This design was run with modified .lib files in place of the original ASAP7 PDK's. Gate delays, capacitances and power were changed (see the excerpt below), so these are not the results of the original ASAP7. The PDK's .lef, .gds and wire RC files are unchanged.

==> config.mk <==
export PLATFORM = asap7
export DESIGN_NAME = sum_stage
export DESIGN_NICKNAME = d
export VERILOG_FILES = /design/src/rtl/sum_stage.sv
export SDC_FILE = /design/constraint.sdc
export NUM_CORES = 1
export LEC_CHECK = 0
export BUFFER_PORTS_ARGS = -buffer_cell BUFx2_ASAP7_75t_R
export CAP_MARGIN = 20
export CORE_UTILIZATION = 35
export CORNER = TC
export CTS_CLUSTER_DIAMETER = 20
export DETAILED_ROUTE_END_ITERATION = 8
export MAX_ROUTING_LAYER = M5
export PLACE_DENSITY = 0.59
export SYNTH_ARGS = -nofsm -noshare
export SYNTH_HDL_FRONTEND = slang
export SYNTH_SLANG_ARGS = --single-unit
export TC_NLDM_LIB_FILES = /design/modified/asap7sc7p5t_AO_RVT_TT_nldm_211120.lib /design/modified/asap7sc7p5t_INVBUF_RVT_TT_nldm_220122.lib /design/modified/asap7sc7p5t_OA_RVT_TT_nldm_211120.lib /design/modified/asap7sc7p5t_SIMPLE_RVT_TT_nldm_211120.lib /design/modified/asap7sc7p5t_SEQ_RVT_TT_nldm_220123.lib
==> constraint.sdc <==
# times in ps, capacitances in fF
create_clock -name i_clk -period 1030 [get_ports i_clk]
set_input_delay 103 -clock i_clk [delete_from_list [all_inputs] [get_ports i_clk]]
set_output_delay 103 -clock i_clk [all_outputs]
set_load 10 [all_outputs]
==> src/rtl/sum_stage.sv <==
// sum_stage: per-row signed saturating psum accumulator between the
// multiply stage and the psum/output stage, with a one-deep result slot.
module sum_stage #(
  parameter int PEROW   = 4,
  parameter int ASUMDWD = 12,
  parameter int PSUMDWD = 16,
  parameter int PPCTLWD = 4,
  parameter int CNTWD   = 8
) (
  input  logic                       i_clk,
  input  logic                       i_rst,
  input  logic                       MS_rdy,
  output logic                       MS_ack,
  input  logic                       i_first,
  input  logic                       i_last,
  input  logic                       i_add_psum,
  input  logic [PPCTLWD-1:0]         i_ppctl,
  input  logic [PEROW*PSUMDWD-1:0]   i_psum,
  input  logic [PEROW*ASUMDWD-1:0]   i_sum,
  output logic                       SS_rdy,
  input  logic                       SS_ack,
  output logic [PEROW*PSUMDWD-1:0]   o_psum,
  output logic [PEROW-1:0]           o_sat,
  output logic [PPCTLWD-1:0]         o_ppctl,
  output logic [CNTWD-1:0]           o_beats
);

  localparam int TW = PSUMDWD + 2;

  localparam logic signed [TW-1:0] MAXV =
    {{3{1'b0}}, {(PSUMDWD-1){1'b1}}};
  localparam logic signed [TW-1:0] MINV =
    {{3{1'b1}}, {(PSUMDWD-1){1'b0}}};

  logic [PEROW*PSUMDWD-1:0] acc_q;
  logic [PEROW*PSUMDWD-1:0] acc_d;
  logic [PEROW-1:0]         sat_q;
  logic [PEROW-1:0]         sat_d;
  logic [CNTWD-1:0]         cnt_q;
  logic [CNTWD-1:0]         cnt_d;
  logic                     free;
  logic                     accept;
  logic                     load;

  // Only a closing beat needs the output slot; others go straight to acc.
  assign free   = !SS_rdy || SS_ack;
  assign MS_ack = MS_rdy && !i_rst && (!i_last || free);
  assign accept = MS_ack;
  assign load   = accept && i_last;

  for (genvar r = 0; r < PEROW; r++) begin : g_row
    logic [PSUMDWD-1:0]     acc_r;
    logic [PSUMDWD-1:0]     psum_r;
    logic [ASUMDWD-1:0]     sum_r;
    logic signed [TW-1:0]   base;
    logic signed [TW-1:0]   sx;
    logic signed [TW-1:0]   px;
    logic signed [TW-1:0]   t;
    logic                   hi;
    logic                   lo;
    logic [PSUMDWD-1:0]     res;

    assign acc_r  = acc_q[r*PSUMDWD +: PSUMDWD];
    assign psum_r = i_psum[r*PSUMDWD +: PSUMDWD];
    assign sum_r  = i_sum[r*ASUMDWD +: ASUMDWD];

    assign base = i_first ? '0
                : {{2{acc_r[PSUMDWD-1]}}, acc_r};
    assign sx   = {{(TW-ASUMDWD){sum_r[ASUMDWD-1]}}, sum_r};
    assign px   = i_add_psum
                ? {{2{psum_r[PSUMDWD-1]}}, psum_r}
                : '0;
    assign t    = base + sx + px;

    assign hi  = t > MAXV;
    assign lo  = t < MINV;
    assign res = hi ? MAXV[PSUMDWD-1:0]
               : lo ? MINV[PSUMDWD-1:0]
               : t[PSUMDWD-1:0];

    assign acc_d[r*PSUMDWD +: PSUMDWD] = res;
    assign sat_d[r] = (!i_first && sat_q[r]) || hi || lo;
  end

  assign cnt_d = i_first ? CNTWD'(1)
               : (&cnt_q) ? cnt_q
               : cnt_q + 1'b1;

  always_ff @(posedge i_clk) begin
    if (i_rst) begin
      acc_q   <= '0;
      sat_q   <= '0;
      cnt_q   <= '0;
      SS_rdy  <= 1'b0;
      o_psum  <= '0;
      o_sat   <= '0;
      o_ppctl <= '0;
      o_beats <= '0;
    end else begin
      if (accept) begin
        acc_q <= acc_d;
        sat_q <= sat_d;
        cnt_q <= cnt_d;
      end
      if (load) begin
        SS_rdy  <= 1'b1;
        o_psum  <= acc_d;
        o_sat   <= sat_d;
        o_ppctl <= i_ppctl;
        o_beats <= cnt_d;
      end else if (SS_ack) begin
        SS_rdy <= 1'b0;
      end
    end
  end

endmodule
==> asap7_excerpts/config.mk <==
# From asap7/config.mk (excerpt)
# The design's config.mk overrides what is set with ?=.
export DONT_USE_CELLS          = *x1p*_ASAP7* *xp*_ASAP7*
export DONT_USE_CELLS          += SDF* ICG*
export MIN_ROUTING_LAYER       ?= M2
export MIN_CLK_ROUTING_LAYER   ?= M4
export MAX_ROUTING_LAYER       ?= M7
==> asap7_excerpts/tech.lef <==
# From asap7/lef/asap7_tech_1x_201209.lef (excerpt)
LAYER M2
  TYPE ROUTING ;
  DIRECTION HORIZONTAL ;
  WIDTH 0.018 ;
  PITCH 0.045 0.036 ;
END M2
LAYER M3
  TYPE ROUTING ;
  DIRECTION VERTICAL ;
  PITCH 0.036 ;
  WIDTH 0.018 ;
END M3
LAYER M4
  TYPE ROUTING ;
  DIRECTION HORIZONTAL ;
  PITCH 0.048 ;
  WIDTH 0.024 ;
END M4
LAYER M5
  TYPE ROUTING ;
  DIRECTION VERTICAL ;
  PITCH 0.048 ;
  WIDTH 0.024 ;
END M5
LAYER M6
  TYPE ROUTING ;
  DIRECTION HORIZONTAL ;
  PITCH 0.064 ;
  WIDTH 0.032 ;
END M6
LAYER M7
  TYPE ROUTING ;
  DIRECTION VERTICAL ;
  PITCH 0.064 ;
  WIDTH 0.032 ;
  TYPE ROUTING ;
  DIRECTION VERTICAL ;
END M7
# From asap7/lef/asap7sc7p5t_28_R_1x_220121a.lef (excerpt)
SITE asap7sc7p5t
  CLASS CORE ;
  SIZE 0.054 BY 0.270 ;
END asap7sc7p5t
==> asap7_excerpts/setRC.tcl <==
# From asap7/setRC.tcl (excerpt)
# kohm/um and fF/um, for estimates until the routed wires are extracted.
set_layer_rc -layer M2 -resistance 4.62311E-02 -capacitance 1.84542E-01
set_layer_rc -layer M3 -resistance 3.63251E-02 -capacitance 1.53955E-01
set_layer_rc -layer M4 -resistance 2.03083E-02 -capacitance 1.89434E-01
set_layer_rc -layer M5 -resistance 1.93005E-02 -capacitance 1.71593E-01
set_layer_rc -layer M6 -resistance 1.18619E-02 -capacitance 1.76146E-01
set_layer_rc -layer M7 -resistance 1.25311E-02 -capacitance 1.47030E-01
set_wire_rc -signal -resistance 3.23151E-02 -capacitance 1.73323E-01
set_wire_rc -clock -resistance 5.13971E-02 -capacitance 1.44549E-01
==> asap7_excerpts/modified/cells.lib <==
/* modified .lib: these are not the original PDK's values */
/* An excerpt, not the whole library; the values are the modified ones that the flow read. Cells:
   for some kinds of gate, the type with the most instances after synthesis (run 1). Some cells of
   the worst setup path after layout (run 1) are included. Delay tables are given for some arcs of
   that path, cut to the rows and columns near its slews and loads. Of an arc's conditions, only
   those that set its delay on the path are kept. The other tables are samples, cut to their first
   index points. All files have the units and conditions of the first. Everything else is left out.
   */
/* /design/modified/asap7sc7p5t_AO_RVT_TT_nldm_211120.lib (modified) */
library (asap7sc7p5t_AO_RVT_TT_nldm_211120) {
  delay_model : table_lookup;
  capacitive_load_unit (1,ff);
  leakage_power_unit : "1pW";
  time_unit : "1ps";
  voltage_unit : "1V";
  nom_voltage : 0.7;
  lu_table_template (delay_template_7x7_x1) {
    variable_1 : input_net_transition;
    variable_2 : total_output_net_capacitance;
  }
  cell (AO21x1_ASAP7_75t_R) {
    area : 0.08748;
    leakage_power () {
      value : 82.5064;
    }
    pin (Y) {
      direction : output;
      function : "(A1 * A2) + (B)";
    }
    pin (A1) {
      direction : input;
      capacitance : 0.811796;
    }
    pin (A2) {
      direction : input;
      capacitance : 0.832229;
    }
    pin (B) {
      direction : input;
      capacitance : 0.833276;
    }
  }
  cell (AOI22x1_ASAP7_75t_R) {
    area : 0.1458;
    pin (Y) {
      direction : output;
      function : "(!A1 * !B1) + (!A1 * !B2) + (!A2 * !B1) + (!A2 * !B2)";
      timing () {
        related_pin : "B1";
        timing_sense : negative_unate;
        timing_type : combinational;
        when : "(!A1 * !A2 * B2)";
        cell_fall (delay_template_7x7_x1) {
          index_1 ("5, 10, 20, 40");
          index_2 ("2.88, 5.76, 11.52");
          values ( \
            "12.3877, 18.9702, 32.0774", \
            "13.3664, 19.96, 33.0761", \
            "15.3121, 21.8553, 35.0372", \
            "18.7443, 25.7775, 38.9015" \
          );
        }
      }
    }
    pin (A1) {
      direction : input;
      capacitance : 1.56402;
    }
    pin (A2) {
      direction : input;
      capacitance : 1.75999;
    }
    pin (B1) {
      direction : input;
      capacitance : 1.42708;
    }
    pin (B2) {
      direction : input;
      capacitance : 1.63717;
    }
  }
}
/* /design/modified/asap7sc7p5t_INVBUF_RVT_TT_nldm_220122.lib (modified) */
library (asap7sc7p5t_INVBUF_RVT_TT_nldm_211120) {
  lu_table_template (delay_template_7x7_x1) {
    variable_1 : input_net_transition;
    variable_2 : total_output_net_capacitance;
  }
  cell (BUFx2_ASAP7_75t_R) {
    area : 0.0729;
    leakage_power () {
      value : 111.869;
    }
    pin (Y) {
      direction : output;
      function : "A";
    }
    pin (A) {
      direction : input;
      capacitance : 0.625106;
    }
  }
  cell (BUFx6f_ASAP7_75t_R) {
    area : 0.1458;
    pin (Y) {
      direction : output;
      function : "A";
      timing () {
        related_pin : "A";
        timing_sense : positive_unate;
        timing_type : combinational;
        cell_rise (delay_template_7x7_x1) {
          index_1 ("40, 80, 160");
          index_2 ("23.04, 46.08, 92.16, 184.32");
          values ( \
            "28.4093, 39.5522, 61.7787, 106.147", \
            "33.4481, 44.6179, 66.8044, 111.121", \
            "40.2495, 51.3662, 73.5912, 118.235" \
          );
        }
      }
    }
    pin (A) {
      direction : input;
      capacitance : 1.40736;
    }
  }
  cell (INVx1_ASAP7_75t_R) {
    area : 0.04374;
    leakage_power () {
      value : 20.9751;
    }
    pin (Y) {
      direction : output;
      function : "!A";
      timing () {
        related_pin : "A";
        timing_sense : negative_unate;
        timing_type : combinational;
        cell_rise (delay_template_7x7_x1) {
          index_1 ("5, 10");
          index_2 ("0.72, 1.44");
          values ( \
            "7.39065, 10.5301", \
            "9.30832, 12.429" \
          );
        }
      }
    }
    pin (A) {
      direction : input;
      capacitance : 0.917493;
    }
  }
}
/* /design/modified/asap7sc7p5t_OA_RVT_TT_nldm_211120.lib (modified) */
library (asap7sc7p5t_OA_RVT_TT_nldm_211120) {
  lu_table_template (delay_template_7x7_x1) {
    variable_1 : input_net_transition;
    variable_2 : total_output_net_capacitance;
  }
  cell (OA211x2_ASAP7_75t_R) {
    area : 0.11664;
    leakage_power () {
      value : 72.8852;
    }
    pin (Y) {
      direction : output;
      function : "(A1 * B * C) + (A2 * B * C)";
    }
    pin (A1) {
      direction : input;
      capacitance : 0.610115;
    }
    pin (A2) {
      direction : input;
      capacitance : 0.646135;
    }
    pin (B) {
      direction : input;
      capacitance : 0.492265;
    }
    pin (C) {
      direction : input;
      capacitance : 0.505567;
    }
  }
  cell (OAI22x1_ASAP7_75t_R) {
    area : 0.1458;
    pin (Y) {
      direction : output;
      function : "(!A1 * !A2) + (!B1 * !B2)";
      timing () {
        related_pin : "A2";
        timing_sense : negative_unate;
        timing_type : combinational;
        when : "(!A1 * B1 * !B2)";
        cell_rise (delay_template_7x7_x1) {
          index_1 ("40, 80");
          index_2 ("11.52, 23.04");
          values ( \
            "59.1922, 100.134", \
            "71.6432, 112.615" \
          );
        }
      }
    }
    pin (A1) {
      direction : input;
      capacitance : 1.33784;
    }
    pin (A2) {
      direction : input;
      capacitance : 1.51025;
    }
    pin (B1) {
      direction : input;
      capacitance : 1.22343;
    }
    pin (B2) {
      direction : input;
      capacitance : 1.40224;
    }
  }
}
/* /design/modified/asap7sc7p5t_SIMPLE_RVT_TT_nldm_211120.lib (modified) */
library (asap7sc7p5t_SIMPLE_RVT_TT_nldm_211120) {
  lu_table_template (delay_template_7x7_x1) {
    variable_1 : input_net_transition;
    variable_2 : total_output_net_capacitance;
  }
  power_lut_template (power_template_7x7_x1) {
    variable_1 : input_transition_time;
    variable_2 : total_output_net_capacitance;
  }
  cell (AND2x2_ASAP7_75t_R) {
    area : 0.08748;
    leakage_power () {
      value : 107.846;
    }
    pin (Y) {
      direction : output;
      function : "(A * B)";
    }
    pin (A) {
      direction : input;
      capacitance : 0.512326;
    }
    pin (B) {
      direction : input;
      capacitance : 0.557901;
    }
  }
  cell (AND4x1_ASAP7_75t_R) {
    area : 0.10206;
    pin (Y) {
      direction : output;
      function : "(A * B * C * D)";
      timing () {
        related_pin : "B";
        timing_sense : positive_unate;
        timing_type : combinational;
        cell_rise (delay_template_7x7_x1) {
          index_1 ("5, 10, 20");
          index_2 ("0.72, 1.44");
          values ( \
            "24.3589, 27.994", \
            "25.286, 28.9009", \
            "27.1839, 30.7901" \
          );
        }
      }
    }
    pin (A) {
      direction : input;
      capacitance : 0.630297;
    }
    pin (B) {
      direction : input;
      capacitance : 0.585672;
    }
    pin (C) {
      direction : input;
      capacitance : 0.582262;
    }
    pin (D) {
      direction : input;
      capacitance : 0.601846;
    }
  }
  cell (FAx1_ASAP7_75t_R) {
    area : 0.20412;
    leakage_power () {
      value : 131.557;
    }
    pin (CON) {
      direction : output;
      function : "(!A * !B) + (!A * !CI) + (!B * !CI)";
      internal_power () {
        related_pin : "CI";
        when : "(!A * B)";
        rise_power (power_template_7x7_x1) {
          index_1 ("5, 10, 20");
          index_2 ("0.72, 1.44, 2.88");
          values ( \
            "0.299136, 0.300297, 0.301398", \
            "0.29702, 0.298042, 0.299396", \
            "0.290563, 0.293665, 0.295583" \
          );
        }
      }
    }
    pin (SN) {
      direction : output;
      function : "(A * B * !CI) + (A * !B * CI) + (!A * B * CI) + (!A * !B * !CI)";
      timing () {
        related_pin : "B";
        timing_sense : non_unate;
        timing_type : combinational;
        cell_fall (delay_template_7x7_x1) {
          index_1 ("5, 10, 20, 40");
          index_2 ("5.76, 11.52, 23.04");
          values ( \
            "146.794, 265.787, 503.364", \
            "148.48, 267.537, 504.942", \
            "152.089, 271.47, 508.866", \
            "158.616, 277.778, 515.851" \
          );
        }
      }
    }
    pin (A) {
      direction : input;
      capacitance : 2.08273;
    }
    pin (B) {
      direction : input;
      capacitance : 2.27625;
    }
    pin (CI) {
      direction : input;
      capacitance : 1.70368;
    }
  }
  cell (NAND2x1_ASAP7_75t_R) {
    area : 0.08748;
    leakage_power () {
      value : 62.9525;
    }
    pin (Y) {
      direction : output;
      function : "(!A) + (!B)";
      timing () {
        related_pin : "A";
        timing_sense : negative_unate;
        timing_type : combinational;
        cell_rise (delay_template_7x7_x1) {
          index_1 ("5, 10, 20");
          index_2 ("0.72, 1.44, 2.88");
          values ( \
            "6.64134, 8.53843, 12.2386", \
            "7.7392, 9.69856, 13.3864", \
            "10.0804, 12.0029, 15.7364" \
          );
        }
      }
    }
    pin (A) {
      direction : input;
      capacitance : 1.0892;
    }
    pin (B) {
      direction : input;
      capacitance : 1.08936;
    }
  }
  cell (NOR2x1_ASAP7_75t_R) {
    area : 0.08748;
    leakage_power () {
      value : 53.3408;
    }
    pin (Y) {
      direction : output;
      function : "(!A * !B)";
      timing () {
        related_pin : "B";
        timing_sense : negative_unate;
        timing_type : combinational;
        cell_rise (delay_template_7x7_x1) {
          index_1 ("10, 20");
          index_2 ("0.72, 1.44");
          values ( \
            "6.70228, 8.78329", \
            "8.47175, 10.9194" \
          );
        }
      }
    }
    pin (A) {
      direction : input;
      capacitance : 1.1015;
    }
    pin (B) {
      direction : input;
      capacitance : 1.1189;
    }
  }
  cell (OR2x2_ASAP7_75t_R) {
    area : 0.08748;
    leakage_power () {
      value : 99.1228;
    }
    pin (Y) {
      direction : output;
      function : "(A) + (B)";
      timing () {
        related_pin : "B";
        timing_sense : positive_unate;
        timing_type : combinational;
        cell_rise (delay_template_7x7_x1) {
          index_1 ("40, 80, 160");
          index_2 ("1.44, 2.88");
          values ( \
            "27.0816, 30.3472", \
            "34.3301, 37.7206", \
            "44.0962, 47.7413" \
          );
        }
      }
    }
    pin (A) {
      direction : input;
      capacitance : 0.689135;
    }
    pin (B) {
      direction : input;
      capacitance : 0.708239;
    }
  }
  cell (XOR2x2_ASAP7_75t_R) {
    area : 0.16038;
    leakage_power () {
      value : 167.506;
    }
    pin (Y) {
      direction : output;
      function : "(A * !B) + (!A * B)";
      timing () {
        related_pin : "B";
        timing_sense : negative_unate;
        timing_type : combinational;
        when : "A";
        cell_rise (delay_template_7x7_x1) {
          index_1 ("80, 160, 320");
          index_2 ("1.44, 2.88");
          values ( \
            "42.6413, 45.7475", \
            "52.4359, 55.5636", \
            "66.592, 69.7143" \
          );
        }
      }
      internal_power () {
        related_pin : "B";
        when : "!A";
        rise_power (power_template_7x7_x1) {
          index_1 ("5, 10");
          index_2 ("1.44, 2.88, 5.76");
          values ( \
            "0.229748, 0.236933, 0.246118", \
            "0.226497, 0.234079, 0.243391" \
          );
        }
      }
    }
    pin (A) {
      direction : input;
      capacitance : 1.15105;
    }
    pin (B) {
      direction : input;
      capacitance : 1.21504;
    }
  }
}
/* /design/modified/asap7sc7p5t_SEQ_RVT_TT_nldm_220123.lib (modified) */
library (asap7sc7p5t_SEQ_RVT_TT_nldm_220123) {
  lu_table_template (delay_template_7x7) {
    variable_1 : input_net_transition;
    variable_2 : total_output_net_capacitance;
  }
  power_lut_template (passive_power_template_7x1) {
    variable_1 : input_transition_time;
  }
  cell (DFFHQNx1_ASAP7_75t_R) {
    area : 0.2916;
    leakage_power () {
      value : 98.7869;
    }
    pin (QN) {
      direction : output;
      function : "IQN";
      timing () {
        related_pin : "CLK";
        timing_sense : non_unate;
        timing_type : rising_edge;
        cell_rise (delay_template_7x7) {
          index_1 ("5, 10, 20");
          index_2 ("0.72, 1.44");
          values ( \
            "34.2265, 37.7837", \
            "35.4862, 39.0475", \
            "37.8648, 41.4271" \
          );
        }
      }
    }
    pin (CLK) {
      direction : input;
      capacitance : 0.507968;
      internal_power () {
        when : "(!D * !QN)";
        fall_power (passive_power_template_7x1) {
          index_1 ("5, 10");
          values ( \
            "0.602529, 0.598925" \
          );
        }
      }
    }
    pin (D) {
      direction : input;
      capacitance : 0.59794;
    }
    ff (IQN,IQNN) {
      clocked_on : "CLK";
      next_state : "!D";
    }
  }
}
The following results are with the modified .lib, not the original.
* Use of the excerpt's cells after synthesis (run 1)
Instances and area:
- INVx1 | number 170, area of all instances 7.436 sq um
- DFFHQNx1 | number 157, area of all instances 45.781 sq um
- NAND2x1 | number 121, area of all instances 10.585 sq um
- AO21x1 | number 114, area of all instances 9.973 sq um
- OR2x2 | number 90, area of all instances 7.873 sq um
- XOR2x2 | number 76, area of all instances 12.189 sq um
- OA211x2 | number 69, area of all instances 8.048 sq um
- BUFx2 | number 65, area of all instances 4.738 sq um
- FAx1 | number 64, area of all instances 13.064 sq um
- AND2x2 | number 64, area of all instances 5.599 sq um
- NOR2x1 | number 18, area of all instances 1.575 sq um
- OAI22x1 | number 10, area of all instances 1.458 sq um
- AND4x1 | number 8, area of all instances 0.816 sq um
- BUFx6f | number 4, area of all instances 0.583 sq um
- AOI22x1 | number 3, area of all instances 0.437 sq um
- types not in the excerpt (27) | number 346, area of all instances 43.813 sq um
- total | number 1379, area of all instances 173.969 sq um

* Worst setup path after layout (run 1), arc by arc
Extracted parasitics: loads include the wires, and delays are computed at the effective capacitance, not at the whole load.
Launch: path kind input -> register, input arrival 103.0 ps
Arcs:
- BUFx2 | pins A -> Y, edges rise -> rise, wire delay to the input 0.0 ps, input transition 0.2 ps, load capacitance 36.72 fF, cell delay 51.1 ps, arrival at the output 154.2 ps
- BUFx6f | pins A -> Y, edges rise -> rise, wire delay to the input 19.2 ps, input transition 143.1 ps, load capacitance 50.46 fF, cell delay 46.4 ps, arrival at the output 219.7 ps
- OR2x2 | pins B -> Y, edges rise -> rise, wire delay to the input 9.7 ps, input transition 70.3 ps, load capacitance 2.44 fF, cell delay 34.8 ps, arrival at the output 264.2 ps
- FAx1 | pins B -> SN, edges rise -> fall, wire delay to the input 0.2 ps, input transition 16.1 ps, load capacitance 6.38 fF, cell delay 161.4 ps, arrival at the output 425.9 ps
- XOR2x2 | pins B -> Y, edges fall -> rise, wire delay to the input 0.3 ps, input transition 161.2 ps, load capacitance 2.40 fF, cell delay 54.6 ps, arrival at the output 480.7 ps
- AND4x1 | pins B -> Y, edges rise -> rise, wire delay to the input 0.1 ps, input transition 16.8 ps, load capacitance 1.29 fF, cell delay 29.4 ps, arrival at the output 510.2 ps
- AO211x2 | pins A2 -> Y, edges rise -> rise, wire delay to the input 0.1 ps, input transition 17.0 ps, load capacitance 3.46 fF, cell delay 27.5 ps, arrival at the output 537.9 ps
- OA21x2 | pins A1 -> Y, edges rise -> rise, wire delay to the input 0.5 ps, input transition 17.8 ps, load capacitance 4.58 fF, cell delay 29.8 ps, arrival at the output 568.1 ps
- AO221x1 | pins B2 -> Y, edges rise -> rise, wire delay to the input 0.2 ps, input transition 24.3 ps, load capacitance 1.55 fF, cell delay 25.0 ps, arrival at the output 593.3 ps
- AOI22x1 | pins B1 -> Y, edges rise -> fall, wire delay to the input 0.1 ps, input transition 16.7 ps, load capacitance 6.21 fF, cell delay 22.0 ps, arrival at the output 615.5 ps
- OAI22x1 | pins A2 -> Y, edges fall -> rise, wire delay to the input 0.5 ps, input transition 43.5 ps, load capacitance 18.04 fF, cell delay 81.6 ps, arrival at the output 697.5 ps
- AOI221x1 | pins C -> Y, edges rise -> fall, wire delay to the input 1.5 ps, input transition 159.7 ps, load capacitance 2.58 fF, cell delay 46.1 ps, arrival at the output 745.2 ps
- OA21x2 | pins A2 -> Y, edges fall -> fall, wire delay to the input 0.2 ps, input transition 52.4 ps, load capacitance 1.24 fF, cell delay 33.5 ps, arrival at the output 778.9 ps
- NOR2x1 | pins B -> Y, edges fall -> rise, wire delay to the input 0.1 ps, input transition 12.5 ps, load capacitance 0.76 fF, cell delay 7.3 ps, arrival at the output 786.3 ps
End of the path: data arrival time 786.3 ps, required time 1073.2 ps, path slack 286.8 ps

The following results are with the modified .lib, not the original.
==> results of run 1 <==
## cells by family (layout without fill, tap and decap cells)
kind of cell,Yosys count,in the layout
buf+inv,244,416
compound gates,369,369
simple gates,383,383
xor+xnor,115,115
flops,157,157
fa+ha+maj,111,111
## layout by cell type, fill, tap and decap left out, types with 6 or more instances in the layout
cell type,n
OR3x1,31
NAND2x1,121
OA21x2,28
MAJx2,47
DFFHQNx1,157
NOR2x1,18
OA22x2,9
AO22x1,6
AO32x1,29
OR2x2,90
BUFx2,205
XNOR2x2,36
AND3x1,38
AO221x1,29
AND2x2,64
XOR2x2,76
BUFx16f,16
AOI221x1,6
AND4x1,8
BUFx3,7
AOI21x1,19
INVx1,169
OA211x2,69
FAx1,64
OAI22x1,10
OAI21x1,31
AO21x1,114
## critical path: cells and delay by family
family | cells | cell delay, ps
AOI/OAI and AO/OA | 7 | 265
xor gates and xnor gates | 1 | 55
adders and majority gates | 1 | 161
buffers and inverters | 2 | 97
and+or+nand+nor | 3 | 71
## synth_stat cells, types with 18 or more instances
cell	count	share of area [%]
AND2x2	64	3.2
AND3x1	38	1.9
AO21x1	114	5.7
AO221x1	29	2.4
AO32x1	29	1.9
AOI21x1	19	1.3
BUFx2	65	2.7
DFFHQNx1	157	26
FAx1	64	7.5
INVx1	170	4.3
MAJx2	47	3.5
NAND2x1	121	6.1
NOR2x1	18	0.91
OA211x2	69	4.6
OA21x2	28	1.6
OAI21x1	31	2.1
OR2x2	90	4.5
OR3x1	31	1.6
XNOR2x2	36	3.3
XOR2x2	76	7.0
## routing by layer
| layer | up-vias | part of all wire, % | track usage [%] |
|---|---|---|---|
| M1 | 4849 | - | - |
| M2 | 6969 | 41 | 19.3 |
| M3 | 617 | 48 | 17.1 |
| M4 | 136 | 7.3 | 2.75 |
| M5 | 0 | 3.2 | 2.30 |
| M6 | 0 | 0 | - |
| M7 | - | 0 | - |
## registers in the layout, indices dropped and copies added, names as in the netlist
register and count:
acc_q 64, cnt_q 8, o_sat 4, o_psum 64, o_beats 8, sat_q 4, o_ppctl 4, SS_rdy 1
## per-stage QoR
stage	std cells	total power (W)	setup slack [ps]	area [µm²]
floorplan	1379	0.000742	317	174
global placement	1684	0.000797	244	189
detailed placement	1684	0.000798	237	189
CTS	1715	0.00103	296	196
global route	1715	0.00106	263	196
finish	1715	0.00103	287	196
## cell type report
cell class / instances / area (µm²)
fillers: 2399 / 296
multi-input cells: 978 / 115
flip-flops and latches: 157 / 45.8
repair buffers: 214 / 15.9
inverters: 171 / 7.52
clock buffers: 24 / 6.78
well taps: 164 / 4.78
clock inverters: 7 / 0.452
## power groups by stage
stage          clock (W)  combinational [W]  sequential [W]
2_1_floorplan          0           0.000476        0.000266
3_3_place_gp           0           0.000528        0.000269
3_5_place_dp           0           0.000530        0.000268
4_1_cts         0.000235           0.000532        0.000265
5_1_grt         0.000242           0.000550        0.000266
6_report        0.000231           0.000530        0.000265
## how the worst max path moves through the flow
stage                     startpoint                 endpoint  slack (ps)  cells past startpoint
after floorplan              i_first  o_psum[26]$_SDFFE_PP0P_         317                     19
final                        i_first    sat_q[0]$_SDFFE_PP0P_         287                     14
after CTS                    i_first    sat_q[0]$_SDFFE_PP0P_         296                     14
after global routing         i_first    sat_q[0]$_SDFFE_PP0P_         263                     14
after detailed placement     i_first    sat_q[0]$_SDFFE_PP0P_         237                     14
after global placement       i_first    sat_q[0]$_SDFFE_PP0P_         244                     14
==> results.toml, run 1 <==
[status]
status = "complete, no violations"

[place]
routabilityCongestion = 0.591
hpwl_mm = 2.97
port_buffers = 204

[critical_path]
reg2reg_depth = 13
worst-path-max-fanout = 48
cp-end-kind = "register"
cpPeakStageDelay_ps = 161
crit_type = "input port to register"
crit_path_top_delay_cell = "FAx1"
r2r_slack_ps = 410
cp.arrival_ps = 786
crit_chain = "BUFx2, BUFx6f, OR2x2, FAx1, XOR2x2, AND4x1, AO211x2, OA21x2, AO221x1, AOI22x1, OAI22x1, AOI221x1, OA21x2, NOR2x1"
reg2reg_from = "acc_q[18]$_SDFFE_PP0P_"
worst_ep_required_time_ps = 1073
startpoint_type = "input port"
r2r-end = "o_psum[27]$_SDFFE_PP0P_"
path_common_cell = "OA21x2"

[clock_network]
cts.path.max_buffers = 2
postCtsSetupBuffers = 0
cts_hold_buffers = 0
path_clk_slew_ps = 9
h-tree-depth = 4
cts_tree = "built"
clk_latency_ps = 62
cts_root_buf = "BUFx8"
cts-resized-gates = 0
numCtsBuffers = 17
cts.sinks = 157

[timing]
hold_ws_ps = 41.7
achievable-frequency_mhz = 1350
setup_tns_ps = 0
finalHoldViolCount = 0
tightest_slew_ps = 216
final_max_slew_viol_count = 0
rsz0062_at_grt = "no"
finalSetupViolCount = 0
fin_crit_sh_pct = 72.2
fin_crit_ps = 743
slew_headroom_pct = 32.5
final.setup_skew_ps = 6.49

[route]
wl_m3_mm = 1.99
wl_m2_mm = 1.68
routed_wl_mm = 4.11
wl_m4_um = 298
dr.first_iter.drc_count = 296
ant_nets = 0
vias = 12571
drc = 0
firstDrtPassIters = 4
wl_per_cell_um = 2.39
via_per_inst = 7.33

[pwr]
power_frac_clock_pct = 22.5
powerDensity_nw_per_um2 = 5230
p_comb_share_pct = 51.7
irDropWorstVdd_v = 0.00161
power_frac_seq_pct = 25.8
p_int_w = 0.000633
leakagePower_nw = 101
switchingPower_w = 0.000392
switching_share_pct = 38.2

[grt]
grt_pass1_vias = 12049
grt_first_pass_wirelength_mm = 6.32
overflow = 0
grt_max_degree = 104
grt_usage_pct = 11.1

[logic_synthesis]
syn-cell-area_um2 = 174
synth_fa_ha_area_share_pct = 11.1
yosysWarnings = 1
synth_ff_type = "DFFHQNx1"
synth_xor_area_share_pct = 10.6
yosys.area_share.simple_pct = 19.7
syn_avg_cell_area_um2 = 0.126
ys_seq_area_share_pct = 26.3
syn-num-nets = 1566
async_reset_ff_share_pct = 0
synthCells = 1379
yosys.cell_types.count = 42
synth_compound_area_share_pct = 24.7
ys_ff_latch = 157
synth_comb_area_leader = "compound AO/OA/AOI/OAI gates"

[finish]
diodes = 0
area_growth_pct = 12.8
finish.utilization_pct = 39.8
drive_above_1_share_pct = 43.9
fin_nets = 1726

[die]
io_pins = 205
core-area_um2 = 493
fp-row-count = 82
die_h_um = 24.3
die_area_um2 = 590
die_x_um = 24.3
initial_core_util_pct = 35.3

[min_path]
whs_endpoint = "o_psum[19]$_SDFFE_PP0P_"
worstHoldStart = "o_psum[19]$_SDFFE_PP0P_"
hold_path_class = "register to register"
hold_depth = 1

[job]
drv_cap = 0
Note: power is estimated with default switching activity, not from simulation.
==> run 2, diff against run 1 <==
--- a/config.mk
+++ b/config.mk
@@ -5,6 +5,7 @@
 export SDC_FILE = /design/constraint.sdc
 export NUM_CORES = 1
 export LEC_CHECK = 0
+export ABC_AREA = 1
 export BUFFER_PORTS_ARGS = -buffer_cell BUFx2_ASAP7_75t_R
 export CAP_MARGIN = 20
 export CORE_UTILIZATION = 35
@@ -12,7 +13,7 @@
 export CTS_CLUSTER_DIAMETER = 20
 export DETAILED_ROUTE_END_ITERATION = 8
 export MAX_ROUTING_LAYER = M5
-export PLACE_DENSITY = 0.59
+export PLACE_DENSITY = 0.6
 export SYNTH_ARGS = -nofsm -noshare
 export SYNTH_HDL_FRONTEND = slang
 export SYNTH_SLANG_ARGS = --single-unit
==> constraint.sdc (replaced) <==
# times in ps, capacitances in fF
create_clock -name i_clk -period 670 [get_ports i_clk]
set_input_delay 67 -clock i_clk [delete_from_list [all_inputs] [get_ports i_clk]]
set_output_delay 67 -clock i_clk [all_outputs]
set_load 10 [all_outputs]
The following results are with the modified .lib, not the original.
==> results.toml, run 2 <==
[logic_synthesis]
synth_commonest_cells = "532 x NAND2x1, 285 x INVx1, 194 x NOR2x1"
syn-num-nets = 2106
yosys.cell_types.count = 32
syn_avg_cell_area_um2 = 0.112
synth.most_common_cell = "NAND2x1"
synth_ff_type = "DFFHQNx1"
syn-cell-area_um2 = 215
ys_ff_latch = 157
yosysWarnings = 1
async_reset_ff_share_pct = 0
synth_top_area_cell = "NAND2x1"
synthCells = 1919
yosys-top-cells-area = "NAND2x1 22%, DFFHQNx1 21%, NOR2x1 7.9%"
yosysTopAreaCellShare_pct = 21.6
ys_seq_area_share_pct = 21.3

[pwr]
leakagePower_nw = 116
powerDensity_nw_per_um2 = 6770
irDropWorstVdd_v = 0.00257
power.total_w = 0.00162

[route]
wl_m3_mm = 2.18
wl_m4_um = 334
drc = 0
wl_per_cell_um = 2.03
via_per_inst = 6.42
dr.first_iter.drc_count = 148
wl_m2_mm = 1.98
ant_nets = 0
routed_wl_mm = 4.63
firstDrtPassIters = 3
vias = 14645

[die]
io_pins = 205
initial_core_util_pct = 35.4
die_area_um2 = 718
die_x_um = 26.8
core-area_um2 = 608
die_h_um = 26.8
fp-row-count = 91

[timing]
setup_tns_ps = 0
slew_headroom_pct = 30.5
tightest_slew_ps = 222
rsz0062_at_grt = "no"
finalSetupViolCount = 0
final_max_slew_viol_count = 0
finalHoldViolCount = 0
achievable-frequency_mhz = 1730
final.setup_skew_ps = 7.79
fin_crit_sh_pct = 86.5
fin_crit_ps = 579

[finish]
fill_cells = 3058
final_common_cell = "NAND2x1"
fin_nets = 2272
diodes = 0
multi_input_area_um2 = 150
regArea_um2 = 45.8
top_regs = "acc_q x64, o_psum x64"
final_cell_mix = "532 x NAND2x1, 282 x INVx1, 206 x BUFx2, 194 x NOR2x1, 157 x DFFHQNx1"
drive_above_1_share_pct = 25.3
area_growth_pct = 11.5

[grt]
grt_first_pass_wirelength_mm = 7.28
grt_max_degree = 74
overflow = 0
grt_pass1_vias = 14353
grt_usage_pct = 10.4

[critical_path]
cp.arrival_ps = 630
cpPeakStageDelay_ps = 124
startpoint_type = "input port"
crit_chain = "BUFx2, BUFx10, OR2x2, FAx1, INVx1, NAND2x1, NAND2x1, NAND2x1, NAND2x1, NOR2x1, OA21x2, NAND3x1, NAND3x1, NAND2x2, INVx3, NAND2x2, INVx4, NOR3x1, NOR2x1"
worst_ep_required_time_ps = 721
crit_path_top_delay_cell = "FAx1"
crit_type = "input port to register"
worst-path-max-fanout = 73
cp-end-kind = "register"
path_common_cell = "NAND2x1"
reg2reg_depth = 19

[status]
status = "complete, no violations"

[clock_network]
cts_tree = "built"
cts_hold_buffers = 0
cts-resized-gates = 0
path_clk_slew_ps = 11
cts_root_buf = "BUFx8"
postCtsSetupBuffers = 0
clk_latency_ps = 63
numCtsBuffers = 17
cts.path.max_buffers = 2
cts.sinks = 157
h-tree-depth = 4

[min_path]
hold_depth = 2
hold_path_class = "input port to register"

[place]
routabilityCongestion = 0.612
hpwl_mm = 3.67
port_buffers = 204

[job]
drv_cap = 0
[run 2: where the power goes]
| group | internal [W] | total [W] | switching (W) |
|---|---|---|---|
| combinational | 0.000337 | 0.000884 | 0.000547 |
| clock | 0.000238 | 0.000376 | 0.000138 |
| sequential | 0.000345 | 0.000364 | 0.0000190 |
[run 2: logic make-up after synthesis]
group,count (synthesis),synth area share (%)
AOI/OAI and AO/OA,263,12.5
buffers and inverters,371,8.89
xor gates and xnor gates,93,6.94
DFF,157,21.3
adders and majority gates,64,6.07
and+or+nand+nor,971,44.3
[run 2: final cells by class]
class / count / share of cell area [%]
multi-input cells: 1391 / 62.6
flip-flops and latches: 157 / 19.1
repair buffers: 222 / 7.27
inverters: 296 / 5.53
clock buffers: 27 / 3.10
well taps: 182 / 2.21
clock inverters: 5 / 0.140
[run 2: metrics by stage]
step / instance area [µm²] / cells / hold WS, ps / setup slack (ps) / utilization, %
after floorplan: 215 / 1919 / 49.9 / 102 / -
after global placement: 231 / 2245 / 51.2 / 52.0 / 38.0
after detailed placement: 232 / 2247 / 51.0 / 43.5 / 38.1
after CTS: 239 / 2279 / 18.0 / 106 / 39.4
after global routing: 240 / 2280 / 18.8 / 79.2 / 39.5
final: 240 / 2280 / 22.3 / 90.8 / 39.5
[run 2: worst paths after layout]
path                                 from                      end  slack (ps)
setup reg to reg   acc_q[33]$_SDFFE_PP0P_    o_sat[2]$_SDFFE_PP0P_         127
hold / removal                 i_ppctl[1]  o_ppctl[1]$_SDFFE_PP0P_          22
hold reg to reg   o_psum[42]$_SDFFE_PP0P_  o_psum[42]$_SDFFE_PP0P_          51
setup / recovery                  i_first   acc_q[17]$_SDFFE_PP0P_          91
[run 2: worst max-delay path: cells and delay by family]
family / cells / cell delay, ps
simple gates: 12 / 234
buf+inv: 5 / 137
fa+ha+maj: 1 / 124
compound gates: 1 / 26
[run 2: per-layer routing]
metal	up-vias	GRT usage [%]	share of wire, %
M1	6019	-	-
M2	7994	18.8	43
M3	505	15.8	47
M4	127	2.49	7.2
M5	0	2.03	3.0
M6	0	-	0
M7	-	-	0
